`src/rtl/scratch_mem_arbiter_pkg.sv`:
```
// Shared constants and types for the scratch memory arbiter: memory geometry,
// requester slot assignments and the arbiter state encoding.
package scratch_mem_arbiter_pkg;

    localparam int SCRATCH_ADDR_W = 11;
    localparam int SCRATCH_DATA_W = 32;

    localparam int REQ_PERC_VAR = 0;
    localparam int REQ_INTERP   = 1;
    localparam int REQ_LEV_DUR  = 2;
    localparam int REQ_LSP_QUA  = 3;

    typedef enum logic {
        ST_IDLE  = 1'b0,
        ST_OWNED = 1'b1
    } arb_state_e;

    // Successor of idx in a ring of n slots.
    function automatic int rr_next(input int idx, input int n);
        return (idx >= n - 1) ? 0 : idx + 1;
    endfunction

endpackage

```
`src/rtl/scratch_mem_arbiter_rr_pick.sv`:
```
// Combinational round-robin selector: returns the first requester with req high
// scanning start, start+1, ... wrapping modulo NUM_REQ.
module scratch_mem_arbiter_rr_pick #(
    parameter int NUM_REQ = 4,
    parameter int IDX_W   = 2
) (
    input  logic [NUM_REQ-1:0] req,
    input  logic [IDX_W-1:0]   start,
    output logic [IDX_W-1:0]   idx,
    output logic               valid
);

    always_comb begin
        int              cand;
        logic [IDX_W-1:0] cand_idx;
        cand     = 0;
        cand_idx = '0;
        idx      = '0;
        valid    = 1'b0;
        for (int i = 0; i < NUM_REQ; i++) begin
            cand = int'(start) + i;
            if (cand >= NUM_REQ) begin
                cand = cand - NUM_REQ;
            end
            cand_idx = IDX_W'(cand);
            if (!valid && req[cand_idx]) begin
                valid = 1'b1;
                idx   = cand_idx;
            end
        end
    end

endmodule

```
`src/rtl/scratch_mem_arbiter.sv`:
```
// Round-robin owner of the single-port scratch memory: grants whole bursts,
// muxes the owner's address/write lines, and lets the test port override all.
module scratch_mem_arbiter
    import scratch_mem_arbiter_pkg::*;
#(
    parameter int NUM_REQ  = 4,
    parameter int MAX_HOLD = 4096
) (
    input  logic                               clk,
    input  logic                               reset,
    input  logic [NUM_REQ-1:0]                 req,
    input  logic [NUM_REQ-1:0]                 reqWE,
    input  logic [NUM_REQ*SCRATCH_ADDR_W-1:0]  reqAddr,
    input  logic [NUM_REQ*SCRATCH_DATA_W-1:0]  reqData,
    output logic [NUM_REQ-1:0]                 grant,
    input  logic                               testMuxSel,
    input  logic                               testMemWrite,
    input  logic [SCRATCH_ADDR_W-1:0]          testWriteAddr,
    input  logic [SCRATCH_ADDR_W-1:0]          testReadAddr,
    input  logic [SCRATCH_DATA_W-1:0]          testMemOut,
    output logic [SCRATCH_ADDR_W-1:0]          memAddr,
    output logic                               memWE,
    output logic [SCRATCH_DATA_W-1:0]          memOut,
    output logic                               holdViolation,
    output arb_state_e                         dbg_state
);

    localparam int IDX_W = $clog2(NUM_REQ);
    localparam int CNT_W = $clog2(MAX_HOLD + 1);
    localparam logic [CNT_W-1:0] CNT_MAX = CNT_W'(MAX_HOLD);

    // Handshake: a requester raises req[i] and holds it for its whole burst;
    // it may drive accesses in every cycle grant[i] is seen high, and releases
    // ownership by dropping req[i]. A grant is never taken away while req[i]
    // stays high, and only one grant bit is ever high.

    arb_state_e       state_q, state_d;
    logic [IDX_W-1:0] owner_q, owner_d;
    logic [IDX_W-1:0] last_owner_q, last_owner_d;
    logic [CNT_W-1:0] hold_count_q, hold_count_d;
    logic             hold_violation_q, hold_violation_d;

    logic [IDX_W-1:0]   pick_start;
    logic [IDX_W-1:0]   pick_idx;
    logic               pick_valid;
    logic [NUM_REQ-1:0] owner_onehot;
    logic               owner_req;
    logic               others_pending;

    always_comb begin
        owner_onehot          = '0;
        owner_onehot[owner_q] = 1'b1;
    end

    assign owner_req      = req[owner_q];
    assign others_pending = |(req & ~owner_onehot);

    // Idle scans after the last releaser; a handoff scans after the current owner.
    assign pick_start = (state_q == ST_OWNED) ? IDX_W'(rr_next(int'(owner_q), NUM_REQ))
                                              : IDX_W'(rr_next(int'(last_owner_q), NUM_REQ));

    scratch_mem_arbiter_rr_pick #(
        .NUM_REQ (NUM_REQ),
        .IDX_W   (IDX_W)
    ) u_rr_pick (
        .req   (req),
        .start (pick_start),
        .idx   (pick_idx),
        .valid (pick_valid)
    );

    always_comb begin
        state_d          = state_q;
        owner_d          = owner_q;
        last_owner_d     = last_owner_q;
        hold_count_d     = hold_count_q;
        hold_violation_d = hold_violation_q;
        if (!testMuxSel) begin
            case (state_q)
                ST_IDLE: begin
                    hold_count_d = '0;
                    if (pick_valid) begin
                        state_d = ST_OWNED;
                        owner_d = pick_idx;
                    end
                end
                ST_OWNED: begin
                    if (hold_count_q == CNT_MAX && others_pending) begin
                        hold_violation_d = 1'b1;
                    end
                    if (owner_req) begin
                        if (hold_count_q != CNT_MAX) begin
                            hold_count_d = hold_count_q + 1'b1;
                        end
                    end else begin
                        last_owner_d = owner_q;
                        hold_count_d = '0;
                        if (pick_valid) begin
                            owner_d = pick_idx;
                        end else begin
                            state_d = ST_IDLE;
                        end
                    end
                end
                default: begin
                    state_d      = ST_IDLE;
                    hold_count_d = '0;
                end
            endcase
        end
    end

    always_ff @(posedge clk) begin
        if (reset) begin
            state_q          <= ST_IDLE;
            owner_q          <= '0;
            last_owner_q     <= IDX_W'(NUM_REQ - 1);
            hold_count_q     <= '0;
            hold_violation_q <= 1'b0;
        end else begin
            state_q          <= state_d;
            owner_q          <= owner_d;
            last_owner_q     <= last_owner_d;
            hold_count_q     <= hold_count_d;
            hold_violation_q <= hold_violation_d;
        end
    end

    assign grant = (state_q == ST_OWNED && !testMuxSel) ? owner_onehot : '0;

    // The owner's write is gated by its own req so a releasing owner writes nothing.
    always_comb begin
        memAddr = '0;
        memWE   = 1'b0;
        memOut  = '0;
        if (testMuxSel) begin
            memAddr = testMemWrite ? testWriteAddr : testReadAddr;
            memWE   = testMemWrite;
            memOut  = testMemOut;
        end else if (state_q == ST_OWNED) begin
            memAddr = reqAddr[owner_q*SCRATCH_ADDR_W +: SCRATCH_ADDR_W];
            memWE   = reqWE[owner_q] & owner_req;
            memOut  = reqData[owner_q*SCRATCH_DATA_W +: SCRATCH_DATA_W];
        end
    end

    assign holdViolation = hold_violation_q;
    assign dbg_state     = state_q;

endmodule

```
`config.mk`:
```
export PLATFORM = asap7
export DESIGN_NAME = scratch_mem_arbiter
export DESIGN_NICKNAME = d
export VERILOG_FILES = /design/src/rtl/scratch_mem_arbiter_pkg.sv /design/src/rtl/scratch_mem_arbiter_rr_pick.sv /design/src/rtl/scratch_mem_arbiter.sv
export SDC_FILE = /design/constraint.sdc
export NUM_CORES = 1
export LEC_CHECK = 0
export ABC_AREA = 1
export BUFFER_PORTS_ARGS = -buffer_cell BUFx2_ASAP7_75t_R
export CAP_MARGIN = 40
export CORE_MARGIN = 1
export CORE_UTILIZATION = 45
export CORNER = TC
export DETAILED_ROUTE_END_ITERATION = 12
export GPL_ROUTABILITY_DRIVEN = 0
export HOLD_SLACK_MARGIN = 15.0
export PLACE_DENSITY = 0.82
export SYNTH_ARGS = -nofsm -noshare
export SYNTH_HDL_FRONTEND = slang
export SYNTH_HIERARCHICAL = 1
export SYNTH_MINIMUM_KEEP_SIZE = 0
export SYNTH_SLANG_ARGS = --single-unit
```
`constraint.sdc`:
```
# times in ps, capacitances in fF
create_clock -name clk -period 493 [get_ports clk]
set_input_delay 73.95 -clock clk [delete_from_list [all_inputs] [get_ports clk]]
set_output_delay 73.95 -clock clk [all_outputs]
set_load 2 [all_outputs]
```
==> impl_results.md, run 1 <==
- DR pass1 iterations: 3
- DP HPWL: 1.632 mm
- Syn Inst Count: 476
- Arrival time worst endpoint: 389 ps
- Area contributors post-synth: AO22x1 (22%), DFFHQNx1 (10%), NOR2x1 (9.6%), AOI21x1 (7.9%), OA21x2 (6.5%)
- Setup violators final: 0
- Largest net degree at the start of global routing: 47
- Area of the multi-input gates: 42.79 um^2
- Residual DRC: 0
- FP Rows: 39
- CTS sink cnt: 19
- Post-Syn Area: 53.06 um^2
- Critical path class: reg2out
- Hold Buf Count CTS: 0
- CTS tree: done
- Fill cells: 622
- Sw frac: 44.18%
- Syn Nets: 714
- Area growth syn-to-layout: 41.00%
- # diodes: 0
- Gr usage total: 13.32%
- Setup TNS: 0 ps
- Most common cell after layout, fill and taps aside: BUFx2
- Via/cell ratio: 7.216
- Post-route ant nets: 0
- Worst Hold Path Cells: 2
- Slew headroom: 54.50%
- Vias in the first global route: 5504
- Pins over their slew limit: 0
- Reg2reg path depth: 12
- Fraction of registers with async set/reset: 0%
- Post-CTS setup buffers: 0
- Internal Power: 0.1963 mW
- Synthesized area per cell: 0.1115 um^2
- DIE HEIGHT: 12.86 um
- H-tree depth: 1
- GRT overflow: 0
- VDD IR max: 2.103 mV
- Share of post-route cells with drive strength above 1: 52.09%
- M3 WL post-DR: 799 um
- Drt first-iter violations: 46
- Leak: 61.86 nW
- Unique masters post-synth: 26
- Clock Latency Late Sink: 54 ps
- Period utilization: 93.95%
- Root buffer cell: BUFx4
- Area of the core: 113.7 um^2
- Sequential area share after synthesis: 10.44%
- Total Die Area: 165.3 um^2
- Initial core utilization: 46.65%
- CP required: 419 ps
- Synth Register Bits: 19
- Wl on M2: 555 um
- Crit end category: output port
- Status: complete, no violations
- Hold Fails Final Rpt: 0
- First-pass GRT wire length: 2.842 mm
- Power share of the sequential group: 15.8%
- CTS Buf Count: 3
- Setup crit start kind: flip-flop
- Die extent in x: 12.86 um
- Average wire per standard cell: 2.347 um
- Min Hold Slack: 43.51 ps
- Cell taking the most area after synthesis: AO22x1
- Total power: 0.3517 mW
- RSZ-0062 raised after global routing: false
- M4 WL: 331 um
- Worst-path clk slew: 25 ps
- PD cells: 4701 mW/mm^2
- Synth Flop Type: DFFHQNx1
- Tightest Hold Check Type: in2reg
- Post-cts sizing count: 0
- Skew final: 3.844 ps
- P_sw: 0.1554 mW
- Area fraction of the dominant cell type after synthesis: 22.26%
- Min cycle time layout: 463.2 ps
- Clock power share: 13.5%
- Worst-path maximum fanout: 38
- Combinational share of power: 70.8%
- Slew @ Worst Pin: 145.6 ps
- Sequential standard cell area: 5.540 um^2
- Final nets: 980
- Max clock buf depth: 2
- Max Cap Violations: 0
- Commonest non-fill, non-tap cells in the layout: BUFx2 (287), AO22x1 (90), NOR2x1 (58)
- Fmax: 2159 MHz
- Synth warn: 33
- Post-Route WL: 1.922 mm
- Vias: 5910
- Port bufs: 287
- IO Pins: 288
per-stage QoR:
step	instance area, um^2	setup slack [ps]	utilization [%]	std cells
floorplan	53.06	84.10	-	476
CTS	74.81	37.77	65.78	819
global placement	73.92	101.3	65.00	814
detailed placement	74.07	91.92	65.13	815
finish	74.81	29.81	65.78	819
global route	74.81	19.24	65.78	819
power by group through the flow:
stage,registers (mW),clock network [mW],logic [mW]
after floorplan,0.0539,0,0.194
after global placement,0.0573,0,0.244
after detailed placement,0.0574,0,0.247
after CTS,0.0554,0.0478,0.248
after global routing,0.0557,0.0488,0.259
final,0.0554,0.0474,0.249
critical path, cell delays in order, from the launching register on:
cell and delay [ps]:
DFFHQNx1 101, INVx2 31, NOR2x1 33, BUFx3 49, AO22x1 41, OA21x2 24
AO21x1 22, BUFx2 22
logic make-up (layout without fill, tap and decap cells):
| kind of cell | after synthesis | after routing | share of synthesized area (%) |
|---|---|---|---|
| buf+inv | 71 | 336 | 8.904 |
| compound gates | 229 | 229 | 50.56 |
| simple gates | 150 | 150 | 27.95 |
| flops | 19 | 19 | 10.44 |
| xor+xnor | 7 | 7 | 2.143 |
sequential cells by signal (all words and copies together) (netlist names):
register	flops
hold_count_q	13
holdViolation	1
dbg_state	1
owner_q	2
last_owner_q	2
routing by layer:
metal / vias to the layer above / track usage, % / share of wire, %
M7: - / 0 / 0
M4: 209 / 5.993 / 17
M5: 0 / 8.483 / 12
M2: 2912 / 27.05 / 29
M1: 2232 / - / -
M6: 0 / 0 / 0
M3: 557 / 24.40 / 42
synth_stat cells (2+ instances only):
cell and number:
BUFx6f 4, NOR3x1 2, AND2x2 23, NAND2x1 35, OAI22x1 13, INVx1 31
OA21x2 34, XOR2x2 6, INVx2 3, AO22x1 90, AOI21x1 36, NAND2x2 6
NAND3x1 7, OAI21x1 19, NOR2x1 58, NOR2x2 11, AND3x1 4, AO21x1 37
BUFx2 30, OR3x1 3, DFFHQNx1 19
path summary, 6_finish.rpt:
kind                 startpoint             to  slack (ps)
setup / recovery     owner_q[0]     memOut[31]          30
hold / removal            reset  holdViolation          44
setup reg to reg     owner_q[0]     owner_q[1]          94
hold reg to reg   holdViolation  holdViolation          54
area by class of cell:
type | instances | area share [%]
repair buffers | 297 | 29.21
well taps | 78 | 3.040
inverters | 35 | 2.144
clock buffers | 4 | 0.9940
flip-flops and latches | 19 | 7.406
multi-input cells | 386 | 57.20
Power figures use the tool's default switching activity.
==> inputs of run 2 (changes only) <==
--- a/config.mk
+++ b/config.mk
@@ -15,6 +15,7 @@
 export GPL_ROUTABILITY_DRIVEN = 0
 export HOLD_SLACK_MARGIN = 15.0
 export PLACE_DENSITY = 0.82
+export REMOVE_ABC_BUFFERS = 1
 export SYNTH_ARGS = -nofsm -noshare
 export SYNTH_HDL_FRONTEND = slang
 export SYNTH_HIERARCHICAL = 1
==> run 2 against run 1 <==
Net effect:
- die area did not move
- clock power decreased by 42%
- worst setup slack improved by 11 ps
- clock-buffer cell count did not move
- cell count rose by 0.12%
- worst hold slack improved by 5.0 ps
- global-route usage increased by 0.21 points
- non-clock buffer count rose by 1
- maximum frequency is 2.5% higher
- largest power group unchanged
- highest routed layer unchanged
==> impl_results.md, run 2 (synthesis results as in run 1) <==
- Status: complete, no violations
- Worst-path clk slew: 22 ps (-3 ps)
- DP Cell Count: 816 (+0.12%)
- GR Util M3: 25.19% (+0.79 points)
- Drt first-iter violations: 54 (+17%)
- CTS sink cnt: 19 (unchanged)
- VDD IR max: 4.514 mV (+110%)
- Pins over their slew limit: 0 (unchanged)
- Crit-path cells: NOR2x1 -> BUFx3 -> AO22x1 -> OA21x2 -> AO21x1 -> BUFx2
- M2 Resource Use GR: 26.89% (-0.16 points)
- Setup crit start kind: flip-flop
- PD cells: 4460 mW/mm^2 (-5.1%)
- Arrival time worst endpoint: 378 ps (-11 ps)
- Leak: 61.39 nW (-0.77%)
- DIE HEIGHT: 12.86 um (unchanged)
- Final Non-Filler Cells: 820 (+0.12%)
- Total Die Area: 165.3 um^2 (unchanged)
- Slew headroom: 53.92% (-0.58 points)
- WP buf/inv: 2 (-1)
- Via/cell ratio: 7.067 (-2.1%)
- Most Crowded Layer GR: M2
- IO Pins: 288 (unchanged)
- DR pass1 iterations: 4 (+1)
- Grt M4 use: 9.449% (+3.5 points)
- Critical path's largest stage delay: 105 ps (+4 ps)
- Biggest register: hold_count_q
- Gr usage total: 13.54% (+0.21 points)
- # diodes: 0 (unchanged)
- Most common cell after layout, fill and taps aside: BUFx2
- Largest net degree at the start of global routing: 46 (-2.1%)
- Crit end category: output port
- Post-route ant nets: 0 (unchanged)
- Final instance area: 74.53 um^2 (-0.37%)
- Setup violators final: 0 (unchanged)
- CP required: 419 ps (about the same)
- CP max stage cell: DFFHQNx1
- Period utilization: 91.66% (-2.3 points)
- H-tree depth: 1 (unchanged)
- Critical path class: reg2out
- Post-Route WL: 1.923 mm (about the same)
- First-pass GRT wire length: 2.892 mm (+1.8%)
- Crit path max-delay family: flip-flops
- Vias in the first global route: 5713 (+3.8%)
- Post-CTS setup buffers: 0 (unchanged)
- Worst-path maximum fanout: 45 (+18%)
- Setup TNS: 0 ps (unchanged)
- Root buffer cell: BUFx4
- Port bufs: 287 (unchanged)
- Final nets: 981 (+0.10%)
- Area of the core: 113.7 um^2 (unchanged)
- Skew final: 2.693 ps (-1.150 ps)
- Top Registers: hold_count_q x13, last_owner_q x2, owner_q x2
- Average wire per standard cell: 2.345 um (about the same)
- Die extent in x: 12.86 um (unchanged)
- CTS tree: done
- Max clock buf depth: 2 (unchanged)
- Tightest Hold Check Type: in2reg
- Hold Fails Final Rpt: 0 (unchanged)
- Slew @ Worst Pin: 147.5 ps (+1.853 ps)
- FP Rows: 39 (unchanged)
- Placed cell areas: 74.15 um^2 (+0.12%)
- CTS Buf Count: 3 (unchanged)
- Post-cts sizing count: 0 (unchanged)
- Initial core utilization: 46.65% (unchanged)
- DP HPWL: 1.641 mm (+0.59%)
- Min cycle time layout: 451.9 ps (-11.30 ps)
- Fmax: 2213 MHz (+2.5%)
- Vias: 5795 (-1.9%)
- RSZ-0062 raised after global routing: false
- Area growth syn-to-layout: 40.48%
- GRT overflow: 0 (unchanged)
- Hold Buf Count CTS: 0 (unchanged)
- Max reg flops: 13 (unchanged)
- Share of post-route cells with drive strength above 1: 52.16% (+0.065 points)
- Residual DRC: 0 (unchanged)
- Commonest non-fill, non-tap cells in the layout: BUFx2 (288), AO22x1 (90), NOR2x1 (58)
- Clock Latency Late Sink: 52 ps (-2 ps)
- Max Cap Violations: 0 (unchanged)
[run 2: cell types whose count changed in the layout (fill, tap and decap cells not counted)]
cell | previous run | this run
BUFx24 | 1 | 0
BUFx2 | 287 | 288
BUFx3 | 9 | 10
[run 2: per-layer routing]
metal / share of wire, % / wire [um]
M7: 0 / 0
M6: 0 / 0
M5: 8.2 / 157
M4: 20 / 386
M3: 42 / 815
M2: 29 / 564
[run 2: per-stage QoR]
step	setup WS, ps	util, %	hold WS, ps	total power [mW]
2_1_floorplan	24.10	-	50.97	0.2306
5_1_grt	38.56	65.54	48.83	0.3454
3_3_place_gp	100.8	65.08	53.18	0.3012
3_5_place_dp	91.66	65.21	53.34	0.3055
6_report	41.11	65.54	48.50	0.3324
4_1_cts	55.06	65.54	48.80	0.3319
[run 2: path summary, 6_finish.rpt]
check | from | endpoint | slack, ps | depth (start not counted)
worst min-delay path | reset | owner_q[0] | 49 | 2
worst max-delay path | owner_q[0] | memOut[31] | 41 | 6
worst max register to register | owner_q[0] | owner_q[1] | 90 | 12
worst min register to register | holdViolation | holdViolation | 53 | 1
[run 2: where the power goes]
group	total (mW)	internal, mW	switching [mW]
Sequential	0.0555	0.0493	0.00613
Clock	0.0274	0.0130	0.0143
Combinational	0.250	0.116	0.133
[run 2: layout make-up]
| class | instances | area [um^2] |
|---|---|---|
| multi-input cells | 386 | 42.79 |
| fillers | 591 | 39.19 |
| repair buffers | 298 | 21.94 |
| flip-flops and latches | 19 | 5.540 |
| well taps | 78 | 2.274 |
| inverters | 35 | 1.604 |
| clock buffers | 4 | 0.3791 |
[run 2: worst reg2reg max path, stage delays in order (launching register included)]
cell	delay, ps
DFFHQNx1	105
AND2x2	42
INVx1	10
AND3x1	16
AO21x1	40
XOR2x2	52
NAND2x1	17
NAND2x1	24
NAND3x1	16
NAND3x1	16
INVx1	10
OR3x1	31
AOI21x1	13
